File: src/rtl/spi32_arbiter.sv
// spi32_arbiter: round-robin sharing of one 32-bit SPI engine between N_REQ requesters.
// Define SPI32_ARB_TIMEOUT_EN to add the ARM/XFER watchdog limited by TIMEOUT_CYCLES.
module spi32_arbiter #(
    parameter int unsigned N_REQ          = 4,
    parameter int unsigned GAP_CYCLES     = 2,
    parameter int unsigned TIMEOUT_CYCLES = 1023
) (
    input  logic                clk_in,
    input  logic                reset_in,
    input  logic [N_REQ-1:0]    req_valid,
    input  logic [32*N_REQ-1:0] req_data,
    output logic [N_REQ-1:0]    req_ack,
    output logic [31:0]         resp_data,
    output logic                resp_error,
    output logic [2:0]          grant_id,
    output logic                arb_busy,
    output logic                spi_enabled,
    output logic [31:0]         spi_data_in,
    output logic                spi_continue_read,
    input  logic                spi_busy,
    input  logic [31:0]         spi_data_out
);

    if (N_REQ < 2 || N_REQ > 8) begin : g_bad_n_req
        $error("spi32_arbiter: N_REQ must be 2..8");
    end
    if (GAP_CYCLES < 1 || GAP_CYCLES > 255) begin : g_bad_gap
        $error("spi32_arbiter: GAP_CYCLES must be 1..255");
    end
    if (TIMEOUT_CYCLES < 1 || TIMEOUT_CYCLES > 65535) begin : g_bad_timeout
        $error("spi32_arbiter: TIMEOUT_CYCLES must be 1..65535");
    end

    typedef enum logic [2:0] {
        ST_IDLE,
        ST_ARM,
        ST_XFER,
        ST_DONE,
        ST_GAP
    } state_t;

    state_t           state;
    state_t           state_nxt;
    logic [2:0]       rr_ptr;
    logic [2:0]       ptr_next;
    logic [7:0]       gap_cnt;
    logic [N_REQ-1:0] req_rot;
    logic             pick_found;
    logic [2:0]       pick_idx;
    logic [3:0]       pick_sum;
    logic [31:0]      pick_data;
    logic [N_REQ-1:0] ack_onehot;
    logic             timed_out;

`ifdef SPI32_ARB_TIMEOUT_EN
    logic [15:0]      wd_cnt;
    logic             wd_hit;
    logic             timeout_take;
`endif

    assign spi_continue_read = 1'b0;
    assign arb_busy          = (state != ST_IDLE);
    assign ptr_next          = (grant_id == 3'(N_REQ - 1)) ? '0 : grant_id + 3'd1;

    // Rotating a doubled request vector by the pointer turns the wrap-around
    // search into a plain lowest-set-bit search.
    assign req_rot = N_REQ'({req_valid, req_valid} >> rr_ptr);

    always_comb begin
        pick_found = 1'b0;
        pick_idx   = '0;
        pick_sum   = '0;
        for (int unsigned i = 0; i < N_REQ; i++) begin
            if (!pick_found && req_rot[i]) begin
                pick_found = 1'b1;
                pick_sum   = {1'b0, rr_ptr} + 4'(i);
                if (pick_sum >= 4'(N_REQ)) begin
                    pick_sum = pick_sum - 4'(N_REQ);
                end
                pick_idx = pick_sum[2:0];
            end
        end
    end

    always_comb begin
        pick_data = '0;
        for (int unsigned i = 0; i < N_REQ; i++) begin
            if (pick_idx == 3'(i)) begin
                pick_data = req_data[32*i +: 32];
            end
        end
    end

    always_comb begin
        ack_onehot = '0;
        for (int unsigned i = 0; i < N_REQ; i++) begin
            ack_onehot[i] = (grant_id == 3'(i));
        end
    end

    always_comb begin
        state_nxt = state;
`ifdef SPI32_ARB_TIMEOUT_EN
        timeout_take = 1'b0;
`endif
        case (state)
            ST_IDLE: begin
                if (pick_found) begin
                    state_nxt = ST_ARM;
                end
            end
            ST_ARM: begin
                if (spi_busy) begin
                    state_nxt = ST_XFER;
                end
`ifdef SPI32_ARB_TIMEOUT_EN
                else if (wd_hit) begin
                    state_nxt    = ST_DONE;
                    timeout_take = 1'b1;
                end
`endif
            end
            ST_XFER: begin
                if (!spi_busy) begin
                    state_nxt = ST_DONE;
                end
`ifdef SPI32_ARB_TIMEOUT_EN
                else if (wd_hit) begin
                    state_nxt    = ST_DONE;
                    timeout_take = 1'b1;
                end
`endif
            end
            ST_DONE: state_nxt = ST_GAP;
            ST_GAP: begin
                if (gap_cnt <= 8'd1) begin
                    state_nxt = ST_IDLE;
                end
            end
            default: state_nxt = ST_IDLE;
        endcase
    end

    always_ff @(posedge clk_in or posedge reset_in) begin
        if (reset_in) begin
            state       <= ST_IDLE;
            rr_ptr      <= '0;
            gap_cnt     <= '0;
            req_ack     <= '0;
            resp_data   <= '0;
            grant_id    <= '0;
            spi_enabled <= 1'b0;
            spi_data_in <= '0;
        end else begin
            state   <= state_nxt;
            req_ack <= '0;
            case (state)
                ST_IDLE: begin
                    if (pick_found) begin
                        grant_id    <= pick_idx;
                        spi_data_in <= pick_data;
                        spi_enabled <= 1'b1;
                    end
                end
                ST_DONE: begin
                    resp_data   <= timed_out ? '0 : spi_data_out;
                    req_ack     <= ack_onehot;
                    spi_enabled <= 1'b0;
                    rr_ptr      <= ptr_next;
                    gap_cnt     <= 8'(GAP_CYCLES);
                end
                ST_GAP: gap_cnt <= gap_cnt - 8'd1;
                default: ;
            endcase
        end
    end

`ifdef SPI32_ARB_TIMEOUT_EN
    assign wd_hit = (wd_cnt == 16'(TIMEOUT_CYCLES - 1));

    // Counter restarts on every state change so ARM and XFER are timed separately.
    always_ff @(posedge clk_in or posedge reset_in) begin
        if (reset_in) begin
            wd_cnt     <= '0;
            timed_out  <= 1'b0;
            resp_error <= 1'b0;
        end else begin
            if (state_nxt != state) begin
                wd_cnt <= '0;
            end else if (state == ST_ARM || state == ST_XFER) begin
                wd_cnt <= wd_cnt + 16'd1;
            end
            if (state_nxt == ST_DONE) begin
                timed_out <= timeout_take;
            end
            if (state == ST_DONE) begin
                resp_error <= timed_out;
            end
        end
    end
`else
    assign timed_out  = 1'b0;
    assign resp_error = 1'b0;
`endif

endmodule

File: config.mk
export PLATFORM = ihp-sg13g2
export DESIGN_NAME = spi32_arbiter
export DESIGN_NICKNAME = d
export VERILOG_FILES = /design/src/rtl/spi32_arbiter.sv
export SDC_FILE = /design/constraint.sdc
export NUM_CORES = 1
export LEC_CHECK = 0
export ABC_AREA = 1
export BUFFER_PORTS_ARGS = -buffer_cell sg13g2_buf_2
export CORE_UTILIZATION = 50
export CTS_BUF_LIST = sg13g2_buf_4
export CTS_CLUSTER_SIZE = 6
export DETAILED_ROUTE_END_ITERATION = 8
export GPL_TIMING_DRIVEN = 0
export PLACE_DENSITY = 0.83
export SYNTH_ARGS = -nofsm -noshare
export SYNTH_HDL_FRONTEND = slang
export SYNTH_SLANG_ARGS = --single-unit
File: constraint.sdc
create_clock -name clk_in -period 2.8 [get_ports clk_in]
set_input_delay 0.56 -clock clk_in [delete_from_list [all_inputs] [get_ports clk_in]]
set_output_delay 0.56 -clock clk_in [all_outputs]
set_load 0.02 [all_outputs]
==> results of run 1 <==
[stage by stage]
stage	cell area [µm²]	utilization
after floorplan	8890	-
after global placement	11000	0.647
after detailed placement	11400	0.665
after CTS	11700	0.683
after global routing	11700	0.683
final	11700	0.683
[layout by cell type (no fill, tap or decap), drive strengths merged]
master	Yosys	final
a21o	2	2
buf	36	334
nor2b	67	67
nand2b	36	36
inv	21	33
nand3b	2	2
a22oi	1	1
nor4	1	1
or3	1	1
mux2	32	32
nor3	8	8
nand3	111	111
tielo	1	3
nand2	74	74
a21oi	38	38
nor2	20	20
dfrbpq	84	84
o21ai	7	7
xnor2	1	1
[kinds of logic after synthesis]
kind of cell / after synthesis
DFF: 84
muxes: 32
buffers and inverters: 57
xor gates and xnor gates: 1
other: 1
AOI/OAI and AO/OA: 48
and+or+nand+nor: 320
[registers in the layout, indices dropped and copies added (netlist names)]
signal / flops
spi_enabled: 1
rr_ptr: 2
resp_data: 32
state: 3
grant_id: 2
gap_cnt: 8
spi_data_in: 32
req_ack: 4
[cell type report]
type                    count  share of cell area
plain buffers              36              0.0432
clock buffers              17              0.0211
clock inverters            12             0.00560
inverters                  21              0.0120
multi-input cells         401               0.352
flip-flops and latches     84               0.353
tie cells                   3             0.00187
repair buffers            281               0.212
[critical path: stages]
cell	delay, ns
buf_2	0.06
nand2_1	0.06
nand3_1	0.10
nand2_2	0.07
inv_2	0.05
nand2_1	0.04
nand3_1	0.11
nor2b_2	0.12
buf_8	0.07
buf_1	0.16
nor2_2	0.23
buf_8	0.14
buf_1	0.22
a21oi_2	0.10
nor2b_1	0.10
nor2b_2	0.05
[routing by layer]
metal / track usage / wire [µm] / vias to the layer above
Metal3: 0.197 / 11800 / 216
Metal5: 0 / 81 / -
Metal4: 0.00691 / 1280 / 4
Metal1: - / - / 2491
Metal2: 0.290 / 12300 / 2297
[worst paths after layout]
check	end
setup / recovery	spi_data_in[9]
hold / removal	gap_cnt[2]
setup reg to reg	spi_data_in[9]
hold reg to reg	gap_cnt[2]
max in group asynchronous	resp_data[2]
min in group asynchronous	rr_ptr[0]
==> impl_metrics.toml, run 1 <==
[floorplanning]
io_pins = 242
rows = 34
initial_core_util = 0.519
die_h_um = 168
die-area_mm2 = 0.0283
chipWidth_um = 168
fp.coreArea_mm2 = 0.0171
tap_cells = 0

[synth]
yosysTopAreaCell = "dfrbpq_1"
ys_seq_elements = 84
synth_comb_area_leader = "simple AND/OR/NAND/NOR gates"
synth_cells = 543
synth_cell_types = 31
avgSynthCellArea_um2 = 16.3
synth_area_leaders = "dfrbpq_1 (46%), nand3_1 (11%), mux2_1 (6.5%), nor2b_1 (4.6%), nand2_1 (4.4%)"
synth-simple-area-share = 0.331
yosys.area_share.xor_xnor = 0.00164
synth_compound_area_frac = 0.0654
synth_most_common_cell = "nand3_1"
yosysWarnings = 1
netlist_area_mm2 = 0.00888
ys_seq_area_frac = 0.464
yosys.area.top_type_share = 0.464
synth-main-ff-cell = "dfrbpq_1"
yosys-top-cells-count = "nand3_1 (111), dfrbpq_1 (84), nand2_1 (54)"
synthMuxAreaShare = 0.0654

[global_routing]
grt_pass1_wl_um = 38200
grt_util_all_layers = 0.121
grt_max_degree = 17
overflow = 0
antenna_found_initial = 0
grt_pass1_vias = 5276

[clock_tree]
cts-resized-gates = 0
holdBufCountCts = 0
cts_setup_buffers = 0
cts.sinks = 84
cts_htree_levels = 4
clkTransAtPathRegs_ns = 0.05
clk_path_buf_depth = 2
cts_buffers = 17
cts_root_buf = "buf_4"
clk_latency_ns = 0.29
cts_tree = "built"

[worst_setup_path]
crit_start = "req_valid[1]"
required_ns = 2.97
path_class = "in2reg"
ff2ff_setup_slack_ns = 0.76
worstPathArrival_ns = 2.23
r2r.worst_path.cells = 16
cp_max_fo = 8
r2r-start = "rr_ptr[0]"
startpoint_type = "input port"
end_kind = "flip-flop"

[timing]
relSlewSlack = 0.882
tightest_slew_ns = 0.295
timing.hold.ws_ns = 0.316
timing.final.ws_setup_ns = 0.732
period_share = 0.738
setup_viol = 0
hold_viol_final = 0
drv_slew = 0
rsz0062_at_grt = "false"
drv_fanout = 1
tns_ns = 0
period_needed_ns = 2.07
finalClockSkew_ns = 0.00733
max_freq_mhz = 484

[placement]
port_buffers = 238
pre_cts_ws_ns = 0.473
hpwl_um = 21600
gp_congestion = 0.646
dp_cells = 826

[drt]
vias = 5008
drc = 0
drt_first_pass_iters = 5
viasPerCell = 5.86
routed_wl_um = 25400
drt-wirelength-per-cell_um = 29.7
detail-route-antenna-nets = 0
drt-initial-drc-count = 334

[run]
cap_violations = 0

[final_layout]
nets = 1012
syn_to_final_growth_pct = 31.5
seq_area_mm2 = 0.00412
drive_gt1_frac = 0.423
fin_cells = 855
multiInputGateArea_mm2 = 0.00411
fillers = 844
diodes = 0

[min_path]
worstHoldStart = "gap_cnt[2]"
hold_depth = 2
hold_class = "reg2reg"

[outcome]
violations = "fanout limit"
status = "finished with violations"
Power of run 1 is left out: the tool's default activity adds up to more than one toggle a clock period on the data nets, which glitch-free logic cannot reach.
==> run 2: changes to the inputs <==
--- a/config.mk
+++ b/config.mk
@@ -5,14 +5,14 @@
 export SDC_FILE = /design/constraint.sdc
 export NUM_CORES = 1
 export LEC_CHECK = 0
-export ABC_AREA = 1
+export ABC_AREA = 0
 export BUFFER_PORTS_ARGS = -buffer_cell sg13g2_buf_2
-export CORE_UTILIZATION = 50
+export CORE_UTILIZATION = 45
 export CTS_BUF_LIST = sg13g2_buf_4
 export CTS_CLUSTER_SIZE = 6
 export DETAILED_ROUTE_END_ITERATION = 8
 export GPL_TIMING_DRIVEN = 0
-export PLACE_DENSITY = 0.83
+export PLACE_DENSITY = 0.8
 export SYNTH_ARGS = -nofsm -noshare
 export SYNTH_HDL_FRONTEND = slang
 export SYNTH_SLANG_ARGS = --single-unit
==> constraint.sdc (replaced) <==
create_clock -name clk_in -period 1.8 [get_ports clk_in]
set_input_delay 0.36 -clock clk_in [delete_from_list [all_inputs] [get_ports clk_in]]
set_output_delay 0.36 -clock clk_in [all_outputs]
set_load 0.02 [all_outputs]
==> impl_metrics.toml, run 2 <==
[synth]
ys_seq_area_frac = 0.489
yosys.area_share.xor_xnor = 0.00345
synth_comb_area_leader = "compound AO/OA/AOI/OAI gates"
ys_seq_elements = 84
yosys.area.top_type_share = 0.489
yosysWarnings = 1
netlist_area_mm2 = 0.00841
synth_most_common_cell = "dfrbpq_1"
yosys-top-cells-count = "dfrbpq_1 (84), mux2_1 (64), nand3_1 (46)"
synthMuxAreaShare = 0.138
synth_cells = 453
synth_compound_area_frac = 0.162
synth-simple-area-share = 0.101
synth_cell_types = 32
yosysTopAreaCell = "dfrbpq_1"
synth-main-ff-cell = "dfrbpq_1"
avgSynthCellArea_um2 = 18.6
synth_area_leaders = "dfrbpq_1 (49%), mux2_1 (14%), a221oi_1 (5.9%), nand3_1 (5.0%), o21ai_1 (4.9%)"

[final_layout]
nets = 927
top_regs = "resp_data: 32 flops, spi_data_in: 32 flops, gap_cnt: 8 flops"
fin_cells = 770
diodes = 0
syn_to_final_growth_pct = 33.8
final_common_cell = "buf_2"
drive_gt1_frac = 0.382
final_cell_mix = "buf_2 (256), dfrbpq_1 (84), mux2_1 (64), buf_1 (59), inv_1 (53)"

[timing]
rsz0062_at_grt = "false"
max_freq_mhz = 599
tightest_slew_ns = 0.299
hold_viol_final = 0
period_share = 0.927
timing.final.ws_setup_ns = 0.132
tns_ns = 0
period_needed_ns = 1.67
finalClockSkew_ns = 0.00413
relSlewSlack = 0.881
drv_slew = 0
drv_fanout = 1
setup_viol = 0

[floorplanning]
die_h_um = 172
tap_cells = 0
chipWidth_um = 172
io_pins = 242
initial_core_util = 0.466
rows = 35
die-area_mm2 = 0.0295
fp.coreArea_mm2 = 0.0180

[clock_tree]
cts_tree = "built"
clk_path_buf_depth = 2
cts_setup_buffers = 0
clkTransAtPathRegs_ns = 0.05
holdBufCountCts = 0
cts_buffers = 17
cts_root_buf = "buf_4"
cts-resized-gates = 0
cts.sinks = 84
clk_latency_ns = 0.28
cts_htree_levels = 4

[worst_setup_path]
crit_path_cell_trace = "buf_16, buf_1, or2_2, o21ai_1, a221oi_1, buf_4, buf_8, buf_2, mux2_1, a22oi_1"
ff2ff_setup_slack_ns = 0.13
crit_family = "buffers and inverters"
end_kind = "flip-flop"
startpoint_type = "flip-flop"
required_ns = 1.95
cp_max_fo = 8
crit_path_top_delay_cell = "dfrbpq_1"
path_class = "reg2reg"
cp_num_buf_inv = 5
worstPathArrival_ns = 1.82
cpPeakStageDelay_ns = 0.22

[drt]
wl_metal2_um = 11000
drt-wirelength-per-cell_um = 31.1
viasPerCell = 6.25
drt_first_pass_iters = 4
wl_metal3_um = 11600
vias = 4809
drc = 0
metal4_length_um = 1330
routed_wl_um = 24000
detail-route-antenna-nets = 0
drt-initial-drc-count = 314

[power]
p_leak_nw = 511
power.internal_mw = 5.98
swShare = 0.324
comb_power_share = 0.447
pwr-share-clk = 0.090
peakVddDrop_mv = 8.50
seqPwrFrac = 0.463
switchingPower_mw = 2.86
total_power_mw = 8.84
powerDensity_mw_per_mm2 = 786

[placement]
gp_congestion = 0.609
dp_cells = 741
port_buffers = 237
pre_cts_ws_ns = 0.0196
hpwl_um = 20100

[global_routing]
antenna_found_initial = 0
grt_util_all_layers = 0.108
grt_pass1_vias = 4991
overflow = 0
grt_max_degree = 17
grt_pass1_wl_um = 35500

[outcome]
status = "finished with violations"
violations = "fanout limit"

[run]
cap_violations = 0

[min_path]
hold_class = "in2reg"
run 2: worst register-to-register path: stages, from the launching register on:
cell and delay (ns):
dfrbpq_1 0.22, buf_16 0.09, buf_1 0.15, or2_2 0.15, o21ai_1 0.05, a221oi_1 0.17
buf_4 0.18, buf_8 0.09, buf_2 0.16, mux2_1 0.20, a22oi_1 0.08
run 2: layout make-up:
| class | instances | area [µm²] |
|---|---|---|
| plain buffers | 46 | 660 |
| clock buffers | 17 | 247 |
| clock inverters | 12 | 65.3 |
| fillers | 902 | 6780 |
| inverters | 42 | 230 |
| multi-input cells | 280 | 3400 |
| flip-flops and latches | 84 | 4120 |
| tie cells | 3 | 21.8 |
| repair buffers | 286 | 2510 |
run 2: logic make-up (layout without fill, tap and decap cells):
logic type      count (synthesis)  count (layout)
mux                            64              64
flops                          84              84
other cells                     1               3
simple gates                   92              92
compound gates                122             122
buf+inv                        88             403
xor+xnor                        2               2
run 2: path summary, 6_finish.rpt:
check                                   to             start  cells after the start
setup / recovery           spi_data_in[24]         rr_ptr[0]                     10
hold / removal               resp_data[25]  spi_data_out[25]                      2
setup reg to reg           spi_data_in[24]         rr_ptr[0]                     10
hold reg to reg             spi_data_in[2]    spi_data_in[2]                      2
max in group asynchronous    resp_data[10]          reset_in                      6
min in group asynchronous   spi_data_in[8]          reset_in                      3
run 2: metrics by stage:
step,utilization,hold slack [ns],area (µm²)
global route,0.624,0.224,11300
floorplan,-,0.270,8430
CTS,0.624,0.251,11200
detailed placement,0.606,0.287,10900
global placement,0.587,0.282,10600
finish,0.624,0.266,11300
run 2: layer usage:
layer / vias to the layer above / global-route usage / part of all wire
Metal1: 2346 / - / -
Metal3: 224 / 0.184 / 0.49
Metal5: - / 0 / 0
Metal4: 0 / 0.00400 / 0.055
Metal2: 2239 / 0.249 / 0.46
run 2: power groups by stage:
stage	clock network [mW]	logic (mW)	registers, mW
after floorplan	0	2.06	4.50
after global placement	0	3.64	4.09
after detailed placement	0	3.91	4.12
after CTS	0.820	3.92	4.10
after global routing	0.899	4.25	4.16
final	0.800	3.95	4.09
Note: power is estimated with default switching activity, not from simulation.
==> run 3: changes to the inputs <==
--- a/config.mk
+++ b/config.mk
@@ -7,12 +7,14 @@
 export LEC_CHECK = 0
 export ABC_AREA = 0
 export BUFFER_PORTS_ARGS = -buffer_cell sg13g2_buf_2
+export CORE_ASPECT_RATIO = 1.25
 export CORE_UTILIZATION = 45
 export CTS_BUF_LIST = sg13g2_buf_4
 export CTS_CLUSTER_SIZE = 6
 export DETAILED_ROUTE_END_ITERATION = 8
 export GPL_TIMING_DRIVEN = 0
 export PLACE_DENSITY = 0.8
+export SKIP_LAST_GASP = 1
 export SYNTH_ARGS = -nofsm -noshare
 export SYNTH_HDL_FRONTEND = slang
 export SYNTH_SLANG_ARGS = --single-unit
==> impl_metrics.toml, run 3 (synthesis gave the netlist of run 2 again) <==
[final_layout]
fin_cells = 773
top_regs = "resp_data: 32 flops, spi_data_in: 32 flops, gap_cnt: 8 flops"
fillers = 965
drive_gt1_frac = 0.380
seq_area_mm2 = 0.00412
syn_to_final_growth_pct = 34.0
multiInputGateArea_mm2 = 0.00340
final_common_cell = "buf_2"
nets = 930
fin_util = 0.612
diodes = 0
final_cell_mix = "buf_2 (256), dfrbpq_1 (84), mux2_1 (64), buf_1 (62), inv_1 (53)"

[clock_tree]
cts_tree = "built"
cts_root_buf = "buf_4"
clk_path_buf_depth = 2
cts_setup_buffers = 0
cts-resized-gates = 0
cts_htree_levels = 4
holdBufCountCts = 0
cts.sinks = 84
clk_latency_ns = 0.30
cts_buffers = 17
clkTransAtPathRegs_ns = 0.05

[worst_setup_path]
crit_path_top_delay_cell = "a21oi_2"
critPathMostFrequentCell = "buf_1"
r2r_end = "spi_data_in[8]"
r2r-start = "rr_ptr[1]"
required_ns = 1.97
startpoint_type = "flip-flop"
worstPathArrival_ns = 1.86
ff2ff_setup_slack_ns = 0.11
crit_path_cell_trace = "buf_16, buf_1, nand3b_1, a21oi_2, buf_8, buf_1, o21ai_1, mux2_1, a22oi_1"
cp_max_fo = 8
end_kind = "flip-flop"
cpPeakStageDelay_ns = 0.25
path_class = "reg2reg"
r2r.worst_path.cells = 9

[timing]
drv_fanout = 1
hold_viol_final = 0
finalClockSkew_ns = 0.00835
period_needed_ns = 1.69
drv_slew = 0
period_share = 0.938
max_freq_mhz = 592
relSlewSlack = 0.900
setup_viol = 0
rsz0062_at_grt = "false"
tns_ns = 0
tightest_slew_ns = 0.250

[power]
power.internal_mw = 5.98
p_leak_nw = 528
comb_power_share = 0.447
switchingPower_mw = 2.90
swShare = 0.326
seqPwrFrac = 0.462
pwr-share-clk = 0.092
peakVddDrop_mv = 11.1
powerDensity_mw_per_mm2 = 787
total_power_mw = 8.88

[drt]
detail-route-antenna-nets = 0
vias = 4812
drt-initial-drc-count = 295
viasPerCell = 6.23
drt_first_pass_iters = 5
routed_wl_um = 25100
drt-wirelength-per-cell_um = 32.5
wl_metal3_um = 10400
metal4_length_um = 1790
drc = 0
wl_metal2_um = 13000

[min_path]
hold_depth = 2
worstHoldStart = "spi_data_out[13]"
whs_endpoint = "resp_data[13]"
hold_class = "in2reg"

[global_routing]
grt_max_degree = 17
grt_util_all_layers = 0.111
grt_pass1_vias = 4905
grt_pass1_wl_um = 36600
overflow = 0
antenna_found_initial = 0

[placement]
port_buffers = 237
gp_congestion = 0.606
dp_cells = 744
hpwl_um = 21300

[outcome]
status = "finished with violations"
violations = "fanout limit"

[floorplanning]
fp.coreArea_mm2 = 0.0184
rows = 40
die-area_mm2 = 0.0296
die_h_um = 188
chipWidth_um = 157
initial_core_util = 0.456
io_pins = 242
tap_cells = 0

[run]
cap_violations = 0
[run 3: metal layers]
| layer | vias up | share of wire | track usage |
|---|---|---|---|
| Metal1 | 2356 | - | - |
| Metal2 | 2232 | 0.52 | 0.281 |
| Metal3 | 224 | 0.41 | 0.161 |
| Metal4 | 0 | 0.071 | 0.0148 |
| Metal5 | - | 0 | 0 |
[run 3: how the worst max path moves through the flow]
| stage | to | slack [ns] | startpoint |
|---|---|---|---|
| global route | spi_data_in[27] | 0.03 | rr_ptr[1] |
| CTS | spi_data_in[2] | 0.01 | rr_ptr[1] |
| detailed placement | spi_data_in[1] | -0.04 | req_valid[1] |
| global placement | spi_data_in[23] | 0.13 | reset_in |
| finish | spi_data_in[8] | 0.11 | rr_ptr[1] |
| floorplan | gap_cnt[0] | 0.50 | reset_in |
[run 3: worst max-delay path: cells and delay by family (launching register included)]
kind / cells / cell delay, ns
AND/OR/NAND/NOR: 1 / 0.19
buffers and inverters: 4 / 0.58
flip-flops: 1 / 0.22
AO/OA/AOI/OAI: 3 / 0.44
multiplexers: 1 / 0.14
[run 3: layout make-up]
cell class              count  share of cell area
plain buffers              46              0.0586
clock inverters            12             0.00579
inverters                  42              0.0204
clock buffers              17              0.0219
flip-flops and latches     84               0.365
repair buffers            289               0.225
tie cells                   3             0.00193
multi-input cells         280               0.302
[run 3: power by group through the flow]
stage / logic, mW / registers [mW] / clock network, mW
floorplan: 2.06 / 4.50 / 0
global placement: 3.67 / 4.10 / 0
detailed placement: 3.97 / 4.12 / 0
CTS: 3.98 / 4.10 / 0.827
global route: 4.28 / 4.16 / 0.897
finish: 3.96 / 4.10 / 0.813
[run 3: metrics by stage]
stage                     hold WS, ns  setup WS, ns  instance area, µm²
after floorplan                 0.270         0.500                8430
after global placement          0.283         0.134               10600
after detailed placement        0.287       -0.0368               11000
after CTS                       0.241        0.0142               11300
after global routing            0.212        0.0318               11300
final                           0.258         0.111               11300
